The PDK used here is ASAP7 with modified .lib files: the timing, capacitance and power values were changed, while the .lef, .gds and wire RC files are unchanged. All results below are for the modified .lib, and differ from what the original PDK gives.

`config.mk`:
```
export PLATFORM = asap7
export DESIGN_NAME = if_stage_flat
export DESIGN_NICKNAME = d
export VERILOG_FILES = /design/src/rtl/if_stage_if.sv /design/src/rtl/if_stage.sv /design/src/flat_wrapper.sv
export SDC_FILE = /design/constraint.sdc
export NUM_CORES = 1
export LEC_CHECK = 0
export ABC_AREA = 1
export BC_NLDM_LIB_FILES = /design/modified/asap7sc7p5t_AO_RVT_FF_nldm_211120.lib /design/modified/asap7sc7p5t_INVBUF_RVT_FF_nldm_220122.lib /design/modified/asap7sc7p5t_OA_RVT_FF_nldm_211120.lib /design/modified/asap7sc7p5t_SIMPLE_RVT_FF_nldm_211120.lib /design/modified/asap7sc7p5t_SEQ_RVT_FF_nldm_220123.lib
export BUFFER_PORTS_ARGS = -buffer_cell BUFx2_ASAP7_75t_R
export CELL_PAD_IN_SITES_DETAIL_PLACEMENT = 1
export CELL_PAD_IN_SITES_GLOBAL_PLACEMENT = 2
export CORE_AREA = 1 1 16.5 16.7
export CORNER = BC
export CTS_CLUSTER_DIAMETER = 25
export DETAILED_ROUTE_END_ITERATION = 10
export DIE_AREA = 0 0 17.5 17.7
export GPL_TIMING_DRIVEN = 0
export PLACE_DENSITY = 0.93
export SLEW_MARGIN = 20
export SYNTH_ARGS = -nofsm -noshare
export SYNTH_HDL_FRONTEND = slang
export SYNTH_SLANG_ARGS = --single-unit
```
`constraint.sdc`:
```
# times in ps, capacitances in fF
create_clock -name clk -period 533 [get_ports clk]
set_input_delay 79.95 -clock clk [delete_from_list [all_inputs] [get_ports clk]]
set_output_delay 79.95 -clock clk [all_outputs]
set_load 5 [all_outputs]
```
`src/rtl/if_stage_if.sv`:
```
// Bus bundle between the IF stage and its neighbours (ID, EX, hazard unit, imem).
// master = the IF stage itself; slave = everything around it.
interface if_stage_if;
    logic        stall;
    logic [1:0]  PCSrc;
    logic [31:0] jr_target;
    logic        branch_taken;
    logic [31:0] branch_target;
    logic [31:0] imem_addr;
    logic [31:0] imem_rdata;
    logic [31:0] IR;
    logic [31:0] PC_plus4_out;
    logic        valid_out;

    modport master (
        input  stall, PCSrc, jr_target, branch_taken, branch_target, imem_rdata,
        output imem_addr, IR, PC_plus4_out, valid_out
    );

    modport slave (
        output stall, PCSrc, jr_target, branch_taken, branch_target, imem_rdata,
        input  imem_addr, IR, PC_plus4_out, valid_out
    );
endinterface

```
`src/rtl/if_stage.sv`:
```
// MIPS instruction-fetch stage: PC register, next-PC select and the IF/ID register.
// Optional IF_PERF_CNT_EN adds fetch_count / bubble_count performance counters.
//
// state | meaning
// BOOT  | first cycle out of reset; PC held, IF/ID forced to a bubble
// RUN   | normal fetch with branch / stall / jump / jr redirect priority
module if_stage #(
    parameter logic [31:0] RESET_PC = 32'h0040_0000,
    parameter logic [31:0] NOP_WORD = 32'h0000_0000
) (
    input  logic        clk,
    input  logic        reset,
    if_stage_if.master  bus
`ifdef IF_PERF_CNT_EN
    ,
    output logic [31:0] fetch_count,
    output logic [31:0] bubble_count
`endif
);

    typedef enum logic {
        ST_BOOT = 1'b0,
        ST_RUN  = 1'b1
    } state_t;

    state_t      state_q;
    state_t      state_d;

    logic [31:0] pc_q;
    logic [31:0] pc_d;
    logic [31:0] ir_q;
    logic [31:0] ir_d;
    logic [31:0] pc4_q;
    logic [31:0] pc4_d;
    logic        valid_q;
    logic        valid_d;

    logic [31:0] seq_pc;
    logic [31:0] jump_pc;
    logic        load_valid;
    logic        count_bubble;

    // ---------------------------------------------------------------- state register
    always_ff @(posedge clk) begin
        if (!reset) begin
            state_q <= ST_BOOT;
        end else begin
            state_q <= state_d;
        end
    end

    // ---------------------------------------------------------------- next state
    always_comb begin
        state_d = state_q;
        if (state_q == ST_BOOT) begin
            state_d = ST_RUN;
        end
    end

    // ---------------------------------------------------------------- datapath / outputs
    assign seq_pc  = pc_q + 32'd4;
    assign jump_pc = {pc4_q[31:28], ir_q[25:0], 2'b00};

    always_comb begin
        pc_d         = pc_q;
        ir_d         = ir_q;
        pc4_d        = pc4_q;
        valid_d      = valid_q;
        load_valid   = 1'b0;
        count_bubble = 1'b0;

        if (state_q == ST_BOOT) begin
            ir_d    = NOP_WORD;
            pc4_d   = 32'd0;
            valid_d = 1'b0;
        end else if (bus.branch_taken) begin
            // EX redirect wins even over a stall: the stalled fetch is on the wrong path
            pc_d         = bus.branch_target;
            ir_d         = NOP_WORD;
            pc4_d        = 32'd0;
            valid_d      = 1'b0;
            count_bubble = 1'b1;
        end else if (bus.stall) begin
            count_bubble = 1'b1;
        end else if (valid_q && (bus.PCSrc == 2'b01)) begin
            pc_d         = jump_pc;
            ir_d         = NOP_WORD;
            pc4_d        = 32'd0;
            valid_d      = 1'b0;
            count_bubble = 1'b1;
        end else if (valid_q && (bus.PCSrc == 2'b10)) begin
            pc_d         = bus.jr_target;
            ir_d         = NOP_WORD;
            pc4_d        = 32'd0;
            valid_d      = 1'b0;
            count_bubble = 1'b1;
        end else begin
            pc_d       = seq_pc;
            ir_d       = bus.imem_rdata;
            pc4_d      = seq_pc;
            valid_d    = 1'b1;
            load_valid = 1'b1;
        end

        // misaligned redirect targets are truncated to a word boundary
        pc_d[1:0] = 2'b00;
    end

    always_ff @(posedge clk) begin
        if (!reset) begin
            pc_q    <= RESET_PC;
            ir_q    <= NOP_WORD;
            pc4_q   <= 32'd0;
            valid_q <= 1'b0;
        end else begin
            pc_q    <= pc_d;
            ir_q    <= ir_d;
            pc4_q   <= pc4_d;
            valid_q <= valid_d;
        end
    end

    assign bus.imem_addr    = pc_q;
    assign bus.IR           = ir_q;
    assign bus.PC_plus4_out = pc4_q;
    assign bus.valid_out    = valid_q;

`ifdef IF_PERF_CNT_EN
    logic [31:0] fetch_cnt_q;
    logic [31:0] fetch_cnt_d;
    logic [31:0] bubble_cnt_q;
    logic [31:0] bubble_cnt_d;

    always_comb begin
        fetch_cnt_d  = fetch_cnt_q;
        bubble_cnt_d = bubble_cnt_q;
        if (load_valid) begin
            fetch_cnt_d = fetch_cnt_q + 32'd1;
        end
        if (count_bubble) begin
            bubble_cnt_d = bubble_cnt_q + 32'd1;
        end
    end

    always_ff @(posedge clk) begin
        if (!reset) begin
            fetch_cnt_q  <= 32'd0;
            bubble_cnt_q <= 32'd0;
        end else begin
            fetch_cnt_q  <= fetch_cnt_d;
            bubble_cnt_q <= bubble_cnt_d;
        end
    end

    assign fetch_count  = fetch_cnt_q;
    assign bubble_count = bubble_cnt_q;
`else
    logic unused_perf;
    assign unused_perf = load_valid ^ count_bubble;
`endif

endmodule

```
`src/flat_wrapper.sv`:
```
// flat-port wrapper written by rule: the top's interface ports become plain ports
module if_stage_flat 
#(
    parameter logic [31:0] RESET_PC = 32'h0040_0000,
    parameter logic [31:0] NOP_WORD = 32'h0000_0000
)
  (clk, reset, bus_stall, bus_PCSrc, bus_jr_target, bus_branch_taken, bus_branch_target, bus_imem_rdata, bus_imem_addr, bus_IR, bus_PC_plus4_out, bus_valid_out);
  if_stage_if bus_i ();
  input  logic clk;
  input  logic reset;
  input wire logic [$bits(bus_i.stall)-1:0] bus_stall;
  input wire logic [$bits(bus_i.PCSrc)-1:0] bus_PCSrc;
  input wire logic [$bits(bus_i.jr_target)-1:0] bus_jr_target;
  input wire logic [$bits(bus_i.branch_taken)-1:0] bus_branch_taken;
  input wire logic [$bits(bus_i.branch_target)-1:0] bus_branch_target;
  input wire logic [$bits(bus_i.imem_rdata)-1:0] bus_imem_rdata;
  output wire logic [$bits(bus_i.imem_addr)-1:0] bus_imem_addr;
  output wire logic [$bits(bus_i.IR)-1:0] bus_IR;
  output wire logic [$bits(bus_i.PC_plus4_out)-1:0] bus_PC_plus4_out;
  output wire logic [$bits(bus_i.valid_out)-1:0] bus_valid_out;
  assign bus_i.stall = bus_stall;
  assign bus_i.PCSrc = bus_PCSrc;
  assign bus_i.jr_target = bus_jr_target;
  assign bus_i.branch_taken = bus_branch_taken;
  assign bus_i.branch_target = bus_branch_target;
  assign bus_i.imem_rdata = bus_imem_rdata;
  assign bus_imem_addr = bus_i.imem_addr;
  assign bus_IR = bus_i.IR;
  assign bus_PC_plus4_out = bus_i.PC_plus4_out;
  assign bus_valid_out = bus_i.valid_out;
  if_stage #(.RESET_PC(RESET_PC), .NOP_WORD(NOP_WORD)) u_core (.clk(clk), .reset(reset), .bus(bus_i));
endmodule
```
`asap7_excerpts/config.mk`:
```
# Excerpt of asap7/config.mk
# A value set with ?= is a default, which the design's own settings replace.
export DONT_USE_CELLS          = *x1p*_ASAP7* *xp*_ASAP7*
export DONT_USE_CELLS          += SDF* ICG*
export IO_PLACER_H             ?= M4
export IO_PLACER_V             ?= M5
export MIN_ROUTING_LAYER       ?= M2
export MIN_CLK_ROUTING_LAYER   ?= M4
export MAX_ROUTING_LAYER       ?= M7
```
`asap7_excerpts/tech.lef`:
```
# Excerpt of asap7/lef/asap7_tech_1x_201209.lef
LAYER M1
  TYPE ROUTING ;
  DIRECTION VERTICAL ;
  PITCH 0.036 ;
  WIDTH 0.018 ;
END M1
LAYER M2
  TYPE ROUTING ;
  DIRECTION HORIZONTAL ;
  WIDTH 0.018 ;
  PITCH 0.045 0.036 ;
END M2
LAYER M3
  TYPE ROUTING ;
  DIRECTION VERTICAL ;
  PITCH 0.036 ;
  WIDTH 0.018 ;
END M3
LAYER M4
  TYPE ROUTING ;
  DIRECTION HORIZONTAL ;
  PITCH 0.048 ;
  WIDTH 0.024 ;
END M4
LAYER M5
  TYPE ROUTING ;
  DIRECTION VERTICAL ;
  PITCH 0.048 ;
  WIDTH 0.024 ;
END M5
LAYER M6
  TYPE ROUTING ;
  DIRECTION HORIZONTAL ;
  PITCH 0.064 ;
  WIDTH 0.032 ;
END M6
LAYER M7
  TYPE ROUTING ;
  DIRECTION VERTICAL ;
  PITCH 0.064 ;
  WIDTH 0.032 ;
  TYPE ROUTING ;
  DIRECTION VERTICAL ;
END M7
# Excerpt of asap7/lef/asap7sc7p5t_28_R_1x_220121a.lef
SITE asap7sc7p5t
  CLASS CORE ;
  SIZE 0.054 BY 0.270 ;
END asap7sc7p5t
```
`asap7_excerpts/setRC.tcl`:
```
# Excerpt of asap7/setRC.tcl
# kohm/um and fF/um, for estimates until the routed wires are extracted.
set_layer_rc -layer M2 -resistance 4.62311E-02 -capacitance 1.84542E-01
set_layer_rc -layer M3 -resistance 3.63251E-02 -capacitance 1.53955E-01
set_layer_rc -layer M4 -resistance 2.03083E-02 -capacitance 1.89434E-01
set_layer_rc -layer M5 -resistance 1.93005E-02 -capacitance 1.71593E-01
set_layer_rc -layer M6 -resistance 1.18619E-02 -capacitance 1.76146E-01
set_layer_rc -layer M7 -resistance 1.25311E-02 -capacitance 1.47030E-01
set_wire_rc -signal -resistance 3.23151E-02 -capacitance 1.73323E-01
set_wire_rc -clock -resistance 5.13971E-02 -capacitance 1.44549E-01
```
`asap7_excerpts/modified/cells.lib`:
```
/* modified .lib (not the original values) */
/* Excerpt of the modified library that the flow read. It holds, for a selection of cell families,
   the type with the most instances after synthesis (run 1). It also covers part of the worst setup
   path after layout (run 1). Delay tables are given for some arcs of that path, cut to the rows and
   columns near its slews and loads. The other tables are samples, cut to their first index points.
   All files have the units and conditions of the first. Everything else is left out. */
/* /design/modified/asap7sc7p5t_AO_RVT_FF_nldm_211120.lib (modified) */
library (asap7sc7p5t_AO_RVT_FF_nldm_211120) {
  delay_model : table_lookup;
  capacitive_load_unit (1,ff);
  leakage_power_unit : "1pW";
  time_unit : "1ps";
  voltage_unit : "1V";
  input_threshold_pct_fall : 50;
  input_threshold_pct_rise : 50;
  nom_voltage : 0.77;
  output_threshold_pct_fall : 50;
  output_threshold_pct_rise : 50;
  slew_lower_threshold_pct_fall : 10;
  slew_lower_threshold_pct_rise : 10;
  slew_upper_threshold_pct_fall : 90;
  slew_upper_threshold_pct_rise : 90;
  lu_table_template (delay_template_7x7_x1) {
    variable_1 : input_net_transition;
    variable_2 : total_output_net_capacitance;
  }
  cell (AO21x1_ASAP7_75t_R) {
    area : 0.08748;
    leakage_power () {
      value : 94.3174;
    }
    pin (Y) {
      direction : output;
      function : "(A1 * A2) + (B)";
      max_capacitance : 46.08;
      timing () {
        related_pin : "A1";
        timing_sense : positive_unate;
        timing_type : combinational;
        cell_rise (delay_template_7x7_x1) {
          index_1 ("5, 10");
          index_2 ("0.72, 1.44, 2.88");
          values ( \
            "9.72135, 11.5147, 14.7269", \
            "10.4135, 12.2098, 15.4178" \
          );
        }
      }
    }
    pin (A1) {
      direction : input;
      capacitance : 0.78121;
    }
    pin (A2) {
      direction : input;
      capacitance : 0.799058;
    }
    pin (B) {
      direction : input;
      capacitance : 0.799423;
    }
  }
}
/* /design/modified/asap7sc7p5t_INVBUF_RVT_FF_nldm_220122.lib (modified) */
library (asap7sc7p5t_INVBUF_RVT_FF_nldm_211120) {
  lu_table_template (delay_template_7x7_x1) {
    variable_1 : input_net_transition;
    variable_2 : total_output_net_capacitance;
  }
  cell (BUFx2_ASAP7_75t_R) {
    area : 0.0729;
    leakage_power () {
      value : 180.046;
    }
    pin (Y) {
      direction : output;
      function : "A";
      max_capacitance : 92.16;
      timing () {
        related_pin : "A";
        timing_sense : positive_unate;
        timing_type : combinational;
        cell_rise (delay_template_7x7_x1) {
          index_1 ("20, 40");
          index_2 ("1.44, 2.88, 5.76");
          values ( \
            "17.2788, 19.5942, 23.7283", \
            "21.0259, 23.4158, 27.5636" \
          );
        }
      }
    }
    pin (A) {
      direction : input;
      capacitance : 0.542419;
    }
  }
  cell (INVx1_ASAP7_75t_R) {
    area : 0.04374;
    leakage_power () {
      value : 60.6661;
    }
    pin (Y) {
      direction : output;
      function : "!A";
      max_capacitance : 46.08;
      timing () {
        related_pin : "A";
        timing_sense : negative_unate;
        timing_type : combinational;
        cell_rise (delay_template_7x7_x1) {
          index_1 ("40, 80");
          index_2 ("2.88, 5.76");
          values ( \
            "20.7975, 29.6903", \
            "27.9952, 39.9672" \
          );
        }
      }
    }
    pin (A) {
      direction : input;
      capacitance : 0.676879;
    }
  }
}
/* /design/modified/asap7sc7p5t_OA_RVT_FF_nldm_211120.lib (modified) */
library (asap7sc7p5t_OA_RVT_FF_nldm_211120) {
  lu_table_template (delay_template_7x7_x1) {
    variable_1 : input_net_transition;
    variable_2 : total_output_net_capacitance;
  }
  power_lut_template (power_template_7x7_x1) {
    variable_1 : input_transition_time;
    variable_2 : total_output_net_capacitance;
  }
  cell (OA21x2_ASAP7_75t_R) {
    area : 0.10206;
    leakage_power () {
      value : 162.198;
    }
    pin (Y) {
      direction : output;
      function : "(A1 * B) + (A2 * B)";
      max_capacitance : 92.16;
      timing () {
        related_pin : "A1";
        timing_sense : positive_unate;
        timing_type : combinational;
        cell_rise (delay_template_7x7_x1) {
          index_1 ("5, 10, 20");
          index_2 ("1.44, 2.88, 5.76");
          values ( \
            "10.8883, 12.65, 15.6676", \
            "11.9057, 13.6678, 16.6831", \
            "13.8563, 15.6003, 18.6094" \
          );
        }
      }
      internal_power () {
        related_pin : "B";
        when : "(!A1 * A2)";
        rise_power (power_template_7x7_x1) {
          index_1 ("5, 10, 20");
          index_2 ("1.44, 2.88");
          values ( \
            "0.17688, 0.185066", \
            "0.172074, 0.179716", \
            "0.168199, 0.173668" \
          );
        }
      }
    }
    pin (A1) {
      direction : input;
      capacitance : 0.60599;
    }
    pin (A2) {
      direction : input;
      capacitance : 0.63552;
    }
    pin (B) {
      direction : input;
      capacitance : 0.623595;
    }
  }
}
/* /design/modified/asap7sc7p5t_SIMPLE_RVT_FF_nldm_211120.lib (modified) */
library (asap7sc7p5t_SIMPLE_RVT_FF_nldm_250407) {
  lu_table_template (delay_template_7x7) {
    variable_1 : input_net_transition;
    variable_2 : total_output_net_capacitance;
  }
  power_lut_template (power_template_7x7) {
    variable_1 : input_transition_time;
    variable_2 : total_output_net_capacitance;
  }
  cell (AND2x2_ASAP7_75t_R) {
    area : 0.08748;
    cell_leakage_power : 88.6478;
    leakage_power () {
      value : 88.6478;
    }
    pin (Y) {
      direction : output;
      function : "(A * B)";
      max_capacitance : 92.16;
      timing () {
        related_pin : "A";
        timing_sense : positive_unate;
        timing_type : combinational;
        cell_rise (delay_template_7x7) {
          index_1 ("5, 10");
          index_2 ("1.44, 2.88, 5.76");
          values ( \
            "12.1676, 14.2511, 17.8451", \
            "12.9798, 15.0613, 18.6505" \
          );
        }
      }
      internal_power () {
        related_pin : "B";
        rise_power (power_template_7x7) {
          index_1 ("5, 10");
          index_2 ("1.44, 2.88, 5.76");
          values ( \
            "0.34071, 0.352087, 0.363038", \
            "0.335558, 0.345503, 0.357562" \
          );
        }
      }
    }
    pin (A) {
      direction : input;
      capacitance : 0.559872;
    }
    pin (B) {
      direction : input;
      capacitance : 0.571241;
    }
  }
  cell (NAND2x1_ASAP7_75t_R) {
    area : 0.08748;
    cell_leakage_power : 116.836;
    leakage_power () {
      value : 116.836;
    }
    pin (Y) {
      direction : output;
      function : "(!A) + (!B)";
      max_capacitance : 46.08;
      timing () {
        related_pin : "A";
        timing_sense : negative_unate;
        timing_type : combinational;
        cell_rise (delay_template_7x7) {
          index_1 ("5, 10, 20");
          index_2 ("0.72, 1.44");
          values ( \
            "7.75494, 9.7572", \
            "9.39398, 11.4082", \
            "12.2943, 14.6909" \
          );
        }
      }
    }
    pin (A) {
      direction : input;
      capacitance : 1.04661;
    }
    pin (B) {
      direction : input;
      capacitance : 1.04813;
    }
  }
  cell (NOR2x1_ASAP7_75t_R) {
    area : 0.08748;
    cell_leakage_power : 80.2776;
    leakage_power () {
      value : 80.2776;
    }
    pin (Y) {
      direction : output;
      function : "(!A * !B)";
      max_capacitance : 46.08;
      timing () {
        related_pin : "A";
        timing_sense : negative_unate;
        timing_type : combinational;
        cell_rise (delay_template_7x7) {
          index_1 ("5, 10, 20");
          index_2 ("0.72, 1.44, 2.88");
          values ( \
            "8.16867, 10.443, 14.8912", \
            "9.63594, 11.9828, 16.4533", \
            "11.5263, 14.3244, 19.2918" \
          );
        }
      }
    }
    pin (A) {
      direction : input;
      capacitance : 0.936918;
    }
    pin (B) {
      direction : input;
      capacitance : 0.949603;
    }
  }
  cell (OR4x1_ASAP7_75t_R) {
    area : 0.10206;
    cell_leakage_power : 121.556;
    leakage_power () {
      value : 121.556;
    }
    pin (Y) {
      direction : output;
      function : "(A) + (B) + (C) + (D)";
      max_capacitance : 46.08;
      timing () {
        related_pin : "A";
        timing_sense : positive_unate;
        timing_type : combinational;
        cell_rise (delay_template_7x7) {
          index_1 ("5, 10");
          index_2 ("0.72, 1.44, 2.88");
          values ( \
            "9.36426, 11.2977, 14.9238", \
            "10.7023, 12.638, 16.2747" \
          );
        }
      }
    }
    pin (A) {
      direction : input;
      capacitance : 0.571529;
    }
    pin (B) {
      direction : input;
      capacitance : 0.533871;
    }
    pin (C) {
      direction : input;
      capacitance : 0.532731;
    }
    pin (D) {
      direction : input;
      capacitance : 0.548485;
    }
  }
  cell (TIELOx1_ASAP7_75t_R) {
    area : 0.04374;
    cell_leakage_power : 1.42434;
    leakage_power () {
      value : 1.42434;
    }
    pin (L) {
      direction : output;
      function : "0";
    }
  }
  cell (XOR2x2_ASAP7_75t_R) {
    area : 0.16038;
    cell_leakage_power : 244.466;
    leakage_power () {
      value : 244.466;
    }
    pin (Y) {
      direction : output;
      function : "(A * !B) + (!A * B)";
      max_capacitance : 92.16;
      timing () {
        related_pin : "A";
        timing_sense : non_unate;
        timing_type : combinational;
        cell_rise (delay_template_7x7) {
          index_1 ("5, 10, 20");
          index_2 ("1.44, 2.88, 5.76");
          values ( \
            "22.0626, 24.5318, 28.7351", \
            "23.4641, 25.9372, 30.1397", \
            "25.9014, 28.3766, 32.5817" \
          );
        }
      }
    }
    pin (A) {
      direction : input;
      capacitance : 1.28462;
    }
    pin (B) {
      direction : input;
      capacitance : 1.39544;
    }
  }
}
/* /design/modified/asap7sc7p5t_SEQ_RVT_FF_nldm_220123.lib (modified) */
library (asap7sc7p5t_SEQ_RVT_FF_nldm_220123) {
  lu_table_template (delay_template_7x7) {
    variable_1 : input_net_transition;
    variable_2 : total_output_net_capacitance;
  }
  power_lut_template (passive_power_template_7x1) {
    variable_1 : input_transition_time;
  }
  cell (DFFHQNx1_ASAP7_75t_R) {
    area : 0.2916;
    leakage_power () {
      value : 182.345;
    }
    pin (QN) {
      direction : output;
      function : "IQN";
      max_capacitance : 46.08;
      timing () {
        related_pin : "CLK";
        timing_sense : non_unate;
        timing_type : rising_edge;
        cell_fall (delay_template_7x7) {
          index_1 ("20, 40");
          index_2 ("2.88, 5.76");
          values ( \
            "54.0498, 64.5068", \
            "58.6753, 69.1321" \
          );
        }
      }
    }
    pin (CLK) {
      direction : input;
      capacitance : 0.662953;
      internal_power () {
        when : "(!D * !QN)";
        fall_power (passive_power_template_7x1) {
          index_1 ("5, 10, 20");
          values ( \
            "0.416065, 0.412706, 0.409717" \
          );
        }
      }
    }
    pin (D) {
      direction : input;
      capacitance : 0.789114;
    }
    ff (IQN,IQNN) {
      clocked_on : "CLK";
      next_state : "!D";
    }
  }
}
```
# results with the modified .lib
# Use of the excerpt's cells after synthesis (run 1)
# synth_cells_by_type
lib_cell,count,total_area_um2
INVx1,115,5.030
DFFHQNx1,94,27.410
OA21x2,90,9.185
AND2x2,65,5.686
AO21x1,48,4.199
BUFx2,38,2.770
NOR2x1,35,3.062
NAND2x1,27,2.362
XOR2x2,10,1.604
OR4x1,1,0.102
TIELOx1,1,0.044
other types (21),173,21.228
all cells,697,82.683

# Slew, load and delay along the final worst setup path (run 1)
# Extracted parasitics: loads include the wires, and delays are computed at the effective capacitance, not at the whole load.
# layout_launch
path_kind,reg-to-output
launch_clock_arrival_ps,52.1
# layout_arcs
lib_cell,arc,edges,wire_delay_in_ps,input_slew_ps,output_load_fF,arc_delay_ps,t_out_ps
DFFHQNx1,CLK->QN,rise->fall,0.0,28.0,5.73,65.8,118.0
INVx1,A->Y,fall->rise,0.7,46.3,3.57,24.0,142.6
BUFx2,A->Y,rise->rise,0.5,31.4,5.17,24.8,168.0
# layout_capture
arrival_ps,168.5
required_time_ps,453.0
path_slack_ps,284.5

# results with the modified .lib
==> results of run 1 <==
-- sequential cells by signal (all words and copies together), names as in the netlist --
name	flops
u_core.bus.IR	32
u_core.bus.PC_plus4_out	30
u_core.bus.imem_addr	30
u_core.bus.valid_out	1
u_core.state_q	1
-- Yosys cell counts --
cell type  instances
OAI22x1            6
INVx2              3
AND2x2            65
AO32x1             3
TIELOx1            1
DFFHQNx1          94
BUFx2             38
AO21x1            48
INVx1            115
AND3x1            15
AOI21x1           34
BUFx3              5
XOR2x2            10
NAND2x1           27
AOI22x1            4
OAI21x1           25
OA21x2            90
AO22x1            45
AND4x2             1
NOR2x1            35
BUFx4f             2
AOI221x1           1
BUFx6f             2
NAND2x2            2
NAND3x1            7
AND4x1             2
AO221x1            4
XOR2x1             1
NOR2x2             6
AND2x4             1
OA211x2            4
OR4x1              1
-- layout make-up --
class / count / area [sq um] / area share
clock inverters: 6 / 1.05 / 0.0103
clock buffers: 9 / 0.919 / 0.00902
tie cells: 4 / 0.175 / 0.00172
repair buffers: 189 / 13.8 / 0.135
flip-flops and latches: 94 / 27.4 / 0.269
inverters: 118 / 5.21 / 0.0511
plain buffers: 47 / 3.73 / 0.0366
well taps: 114 / 3.32 / 0.0326
multi-input cells: 437 / 46.3 / 0.454
-- worst register-to-register path, stage by stage, from the launching register on --
cell,delay [ps]
DFFHQNx1,69
NOR2x2,31
NAND2x2,28
NOR2x2,22
NAND2x2,33
XOR2x1,23
AO22x1,14
AND2x2,12
-- how the worst max path moves through the flow --
| stage | from | endpoint | slack (ps) | cells after the start |
|---|---|---|---|---|
| after floorplan | bus_stall | u_core.bus.imem_addr[12] | 311 | 6 |
| after global placement | bus_PCSrc[1] | u_core.bus.imem_addr[9] | 265 | 9 |
| after detailed placement | bus_PCSrc[1] | u_core.bus.imem_addr[9] | 265 | 9 |
| after CTS | u_core.bus.imem_addr[23] | bus_imem_addr[23] | 284 | 2 |
| after global routing | u_core.bus.imem_addr[23] | bus_imem_addr[23] | 278 | 2 |
| final | u_core.bus.imem_addr[23] | bus_imem_addr[23] | 285 | 2 |
-- kinds of logic after synthesis --
family          count (synthesis)  synth area share
xor+xnor                       11            0.0215
other cells                     1          0.000529
buf+inv                       165             0.108
flops                          94             0.332
compound gates                264             0.354
simple gates                  162             0.185
-- placed cells by master, fill, tap and decap left out, types with 3 or more instances in the layout --
cell      instances
AO221x1           4
AO32x1            3
AO21x1           48
AOI22x1           4
AND2x2           65
OAI22x1           6
BUFx4             9
INVx2             3
AND3x1           15
NAND2x1          27
OAI21x1          25
OA21x2           90
BUFx2           227
XOR2x2           10
INVx1           115
OA211x2           4
NOR2x1           35
BUFx3             5
AOI21x1          34
AO22x1           45
TIELOx1           4
NOR2x2            6
DFFHQNx1         94
NAND3x1           7
-- per-layer routing --
| metal | vias to the layer above | GRT usage | wire, um |
|---|---|---|---|
| M7 | - | 0 | 0 |
| M5 | 0 | 0.0324 | 115 |
| M6 | 0 | 0 | 0 |
| M1 | 2696 | - | - |
| M4 | 112 | 0.0453 | 282 |
| M3 | 389 | 0.196 | 1200 |
| M2 | 3823 | 0.214 | 981 |
-- power by group through the flow --
stage / Combinational, mW / Clock [mW] / Sequential [mW]
6_report: 0.135 / 0.165 / 0.168
5_1_grt: 0.140 / 0.173 / 0.169
4_1_cts: 0.135 / 0.166 / 0.168
3_5_place_dp: 0.135 / 0 / 0.174
3_3_place_gp: 0.134 / 0 / 0.174
2_1_floorplan: 0.0972 / 0 / 0.172
==> out/metrics.cfg, run 1 <==
[outcome]
status=complete, no violations

[power_and_ir_drop]
pwr-share-comb=0.288
power_frac_clock=0.353
power.total_mw=0.468
p_int_mw=0.253
ir_drop_uv=1440
power_density_mw_per_mm2=4590
p_leak_nw=89.1
switchingPower_mw=0.215
swShare=0.460
power_frac_seq=0.359

[global_route]
grt_pass1_wl_um=3760
grt.overflow.total=0
grt_max_degree=17
grt_pass1_vias=6682
grt_use_total=0.0996

[timing]
fin_skew_ps=5.13
hold_viol_final=0
worst_pin_slew_ps=64.4
timing.final.ws_setup_ps=285
period_share=0.466
slew-limit-headroom=0.799
layout_min_cycle_time_ps=248
maxSlewViolCount=0
rsz0062_at_grt=no
setup_tns_ps=0
whs_ps=28.4
setup-violations-final=0
max_clock_freq_ghz=4.02

[clock_tree]
cts.sinks=94
postCtsSetupBuffers=0
clk_latency_ps=54
clkTransAtPathRegs_ps=28
numCtsBuffers=9
holdBufCountCts=0
tritoncts=done
cts_resized=0
htree_levels=3
cts-root-buf=BUFx4
clk_path_buf_depth=2

[worst_hold_path]
hold_end=u_core.state_q
min-delay-path-class=in2reg
hold_start=reset
min_delay_path_depth=1

[critical_path]
cp_data_required_time_ps=453
worstPathArrival_ps=169
path_buf_inv=2
worstSetupPathType=reg2out
reg2reg_depth=7
critPathTopFamily=flip-flops
r2r_start=u_core.bus.imem_addr[3]
worstPathCellList=INVx1 -> BUFx2
crit_fanout=5
rrSetupSlack_ps=292
r2r-end=u_core.bus.PC_plus4_out[17]
cp-end-kind=primary output
cp_slowest_cell=DFFHQNx1
critPathMaxStageDelay_ps=66
startpoint_type=register

[logic_synthesis]
synth_area_sq_um=82.7
synth-seq-area-share=0.332
yosysWarningCount=1
avgSynthCellArea_sq_um=0.119
yosysTopAreaCellShare=0.332
synth_top_area_cell=DFFHQNx1
netlist_instances=697
ys_types=32
synthTopCellsByArea=DFFHQNx1 (33%), OA21x2 (11%), AO22x1 (7.1%), AND2x2 (6.9%), INVx1 (6.1%)
ys_ff_latch=94

[placed_design]
dp_worst_setup_slack_ps=265
place_hpwl_um=2140
dp_cells=1003
portBuffers=189
dpl_cell_area_sq_um=99.9
gp_congestion=0.579

[floorplanning]
die_x_um=17.5
start_util=0.348
die_y_um=17.7
boundaryPins=199
fp-row-count=57
core_sq_um=238
dieArea_sq_um=310

[route]
routed-via-count=7020
wl_per_cell_um=2.53
vias_per_cell=6.90
wirelength_um=2580
dr.first_iter.drc_count=70
route.detailed.drc=0
antenna_left=0
dr.pass1.iters=4

[layout]
finalInstanceArea_sq_um=102
drive_gt1_frac=0.479
final_util=0.429
n_antenna_cell=0
layout.filler_cells=1648
layout.cells.non_filler=1018
final_nets=1002
syn_to_final_growth_pct=23.2

[run]
max-cap-violations=0

Note: power is estimated with default switching activity, not from simulation.
==> run 2, diff against run 1 <==
Settings changed: CORE_AREA 1 1 16.5 16.7 to 1 1 18 18.2, DIE_AREA 0 0 17.5 17.7 to 0 0 19 19.2, PLACE_DENSITY 0.93 to 0.83.
Clock period 533 ps to 220 ps, I/O delays scaled along.
# results with the modified .lib
==> out/metrics.cfg, run 2 (same netlist as run 1, synthesis figures left out) <==
[outcome]
status=complete, no violations

[route]
dr.pass1.iters=3
wl_per_cell_um=2.52
dr.first_iter.drc_count=62
vias_per_cell=6.60
routed-via-count=7421
route.detailed.drc=0
antenna_left=0
wirelength_um=2840

[global_route]
grt_use_total=0.0937
grt_pass1_vias=7159
grt_max_degree=17
grt_pass1_wl_um=4100
grt.overflow.total=0

[clock_tree]
cts-root-buf=BUFx4
numCtsBuffers=9
clk_path_buf_depth=2
tritoncts=done
clkTransAtPathRegs_ps=27
clk_latency_ps=54
htree_levels=3
cts.sinks=94

[layout]
syn_to_final_growth_pct=32.9
finalInstanceArea_sq_um=110
layout_common_cells=BUFx2 (305), INVx1 (115), OA21x2 (90), DFFHQNx1 (90), AND2x2 (65)
drive_gt1_frac=0.532
final_util=0.381
largest_register_ffs=32
final_nets=1095
final_common_cell=BUFx2
layout.filler_cells=1908
n_antenna_cell=0

[critical_path]
crit_fanout=7
worstPathArrival_ps=261
startpoint_type=register
rrSetupSlack_ps=5
cp-end-kind=register
worstSetupPathType=reg2reg
cp_data_required_time_ps=267

[run]
max-cap-violations=0

[timing]
layout_min_cycle_time_ps=215
rsz0062_at_grt=no
whs_ps=2.55
setup-violations-final=0
max_clock_freq_ghz=4.66
fin_skew_ps=5.15
hold_viol_final=0
setup_tns_ps=0
period_share=0.976
maxSlewViolCount=0
worst_pin_slew_ps=65.9
slew-limit-headroom=0.794

[placed_design]
place_hpwl_um=2270
dpl_cell_area_sq_um=100
portBuffers=189
gp_congestion=0.562

[floorplanning]
start_util=0.287
dieArea_sq_um=365
die_y_um=19.2
boundaryPins=199
fp-row-count=63
core_sq_um=288
die_x_um=19

[power_and_ir_drop]
ir_drop_uv=3450
power_density_mw_per_mm2=10700
power.total_mw=1.17
p_leak_nw=101

[worst_hold_path]
min-delay-path-class=in2reg

-- run 2: changes by cell type in the layout (fill, tap and decap cells not counted), moves of 4 or more --
cell      delta
DFFHQNx1     -4
BUFx3       +13
BUFx2       +78
DFFHQNx2     +4
-- run 2: worst paths after layout --
| path | cells past startpoint | from | to |
|---|---|---|---|
| max reg2reg | 9 | u_core.bus.imem_addr[2] | u_core.bus.imem_addr[31] |
| min | 4 | bus_jr_target[7] | u_core.bus.imem_addr[7] |
| max | 9 | u_core.bus.imem_addr[2] | u_core.bus.imem_addr[31] |
| min reg2reg | 2 | u_core.bus.PC_plus4_out[27] | u_core.bus.PC_plus4_out[27] |
-- run 2: cell type report --
type                       count  area [sq um]  share of cell area
sequential                    94          27.5               0.250
tap                          126          3.67              0.0334
clock buffer                   9         0.919             0.00836
multi-input combinational    437          46.3               0.421
timing repair buffer         282          20.9               0.190
inverter                     118          5.21              0.0474
tie                            4         0.175             0.00159
clock inverter                 7          1.50              0.0137
buffer                        47          3.73              0.0340
-- run 2: critical path, cell delays in order (launching register included) --
cell and delay [ps]:
DFFHQNx1 50, BUFx6f 17, NOR2x2 21, NAND3x1 25, NOR2x2 28, NAND3x1 22
AND2x2 14, OAI21x1 5, AOI21x1 7, BUFx2 13
-- run 2: through the flow --
| step | instances | worst slack, ps |
|---|---|---|
| after floorplan | 700 | 8.03 |
| after global placement | 1015 | -21.7 |
| after detailed placement | 1015 | -21.5 |
| after CTS | 1114 | 0.108 |
| after global routing | 1124 | 0.257 |
| final | 1124 | 5.26 |
-- run 2: where the power goes --
group          leakage [nW]  switching (mW)  internal [mW]
registers              18.8          0.0260          0.382
logic                  80.0           0.209          0.150
clock network          2.45           0.303          0.102
-- run 2: per-layer routing --
metal	wire (um)	global-route usage	vias to the layer above
M6	0	0	0
M1	-	-	2883
M4	239	0.0318	127
M3	1320	0.190	409
M5	130	0.0290	0
M2	1150	0.206	4002
M7	0	0	-
-- run 2: timing repair --
action / in CTS / in global routing
endpoints found under the setup margin: 25 / 11
resized for setup: 2 / 2
pin swaps: 2 / 3
endpoints found under the hold margin: 62 / 3
hold buffers: 75 / 3
setup buffers: 8 / 7
==> run 3, diff against run 2 <==
Settings changed: CORE_AREA 1 1 18 18.2 to 3 3 18.3 22.2, DIE_AREA 0 0 19 19.2 to 0 0 21.3 25.2.
# results with the modified .lib
==> out/metrics.cfg, run 3 (same netlist as run 1, synthesis figures left out) <==
[timing]
maxSlewViolCount=0
slew-limit-headroom=0.800
rsz0062_at_grt=no
max_clock_freq_ghz=4.71
timing.final.ws_setup_ps=7.46
whs_ps=2.29
setup_tns_ps=0
setup-violations-final=0
layout_min_cycle_time_ps=213
fin_skew_ps=4.91
hold_viol_final=0
worst_pin_slew_ps=63.9
period_share=0.966

[layout]
final_common_cell=BUFx2
layout.cells.non_filler=1132
layout.filler_cells=1947
layout_common_cells=BUFx2 (302), INVx1 (115), DFFHQNx1 (91)
final_nets=1089
n_antenna_cell=0
syn_to_final_growth_pct=31.7
drive_gt1_frac=0.528
largest_register_ffs=32
finalInstanceArea_sq_um=109
final_util=0.378

[floorplanning]
start_util=0.287
boundaryPins=199
core_sq_um=288
dieArea_sq_um=537
fp-row-count=70
die_y_um=25.2
die_x_um=21.3

[critical_path]
critPathMaxStageDelay_ps=53
worstPathCellList=INVx2 -> AND3x1 -> BUFx3 -> INVx1 -> AND3x1 -> BUFx6f -> BUFx3 -> AO22x1 -> AND2x2
crit_start=u_core.bus.valid_out
cp-endpoint=u_core.bus.PC_plus4_out[10]
startpoint_type=register
r2r-end=u_core.bus.PC_plus4_out[10]
cp-end-kind=register
worstSetupPathType=reg2reg
cp_slowest_cell=DFFHQNx1
cp_data_required_time_ps=262
reg2reg_depth=9
r2r_start=u_core.bus.valid_out
worstPathArrival_ps=255
crit_fanout=10
rrSetupSlack_ps=7

[route]
route.detailed.drc=0
dr_wl_m4_um=322
routed-via-count=7269
antenna_left=0
wirelength_um=3280
dr.pass1.iters=4
wl_per_cell_um=2.90
vias_per_cell=6.42
wl_m3_um=1610
dr.first_iter.drc_count=66
wirelength_m2_um=1090

[global_route]
grt_max_degree=14
grt_pass1_wl_um=4570
grt_use_total=0.0718
grt.overflow.total=0
grt_pass1_vias=7216

[clock_tree]
clkTransAtPathRegs_ps=24
clk_latency_ps=52
cts-root-buf=BUFx4
cts.sinks=94
clk_path_buf_depth=2
htree_levels=3
numCtsBuffers=9
tritoncts=done

[placed_design]
dp_cells=1029
place_hpwl_um=2720
gp_congestion=0.560
portBuffers=189
dp_worst_setup_slack_ps=-19.8
dpl_cell_area_sq_um=101

[run]
max-cap-violations=0

[power_and_ir_drop]
ir_drop_uv=3180
p_leak_nw=99.6
power.total_mw=1.15
power_density_mw_per_mm2=10600

[outcome]
status=complete, no violations

[worst_hold_path]
min-delay-path-class=in2reg

## run 3: cell types whose count changed in the layout (fill, tap and decap cells not counted), sizes merged
cell,before,now
CKINVDC,4,0
BUF,338,336
## run 3: what timing repair did
action,in CTS,in global routing
pin swaps,2,2
setup endpoints to repair,22,11
cloned,0,0
endpoints found under the hold margin,62,2
resized for setup,1,3
hold buffers,74,2
setup buffers,6,5
## run 3: critical path: cells and delay by family (launching register included)
kind                   cells  cell delay [ps]
and+or+nand+nor            3               42
AOI/OAI and AO/OA          1               16
DFF                        1               53
buffers and inverters      5               87
## run 3: per-layer routing
metal / vias to the layer above / global-route usage / part of all wire
M6: 0 / 0 / 0
M2: 3914 / 0.127 / 0.33
M5: 0 / 0.0379 / 0.078
M4: 143 / 0.0352 / 0.098
M3: 341 / 0.150 / 0.49
M7: - / 0 / 0
M1: 2871 / - / -
## run 3: cell type report
class,count,area (sq um),area share
Timing Repair Buffer,276,20.3,0.187
Buffer,47,3.75,0.0344
Inverter,118,5.21,0.0478
Clock inverter,3,0.175,0.00161
Tap cell,140,4.08,0.0375
Sequential cell,94,27.5,0.252
Tie cell,4,0.175,0.00161
Multi-Input combinational cell,437,46.3,0.425
Clock buffer,13,1.39,0.0127
## run 3: power breakdown
part           leakage, nW  internal (mW)  switching (mW)
clock                 2.41          0.130           0.258
sequential            18.7          0.381          0.0253
combinational         78.5          0.148           0.211
total                 99.6          0.659           0.494
## run 3: how the worst min path moves through the flow
stage | cells past startpoint | end | from
2_1_floorplan | 0 | u_core.state_q | reset
3_3_place_gp | 1 | u_core.state_q | reset
3_5_place_dp | 1 | u_core.state_q | reset
4_1_cts | 5 | u_core.bus.imem_addr[30] | bus_jr_target[30]
5_1_grt | 4 | u_core.bus.imem_addr[25] | bus_branch_target[25]
6_report | 4 | u_core.bus.imem_addr[25] | bus_branch_target[25]
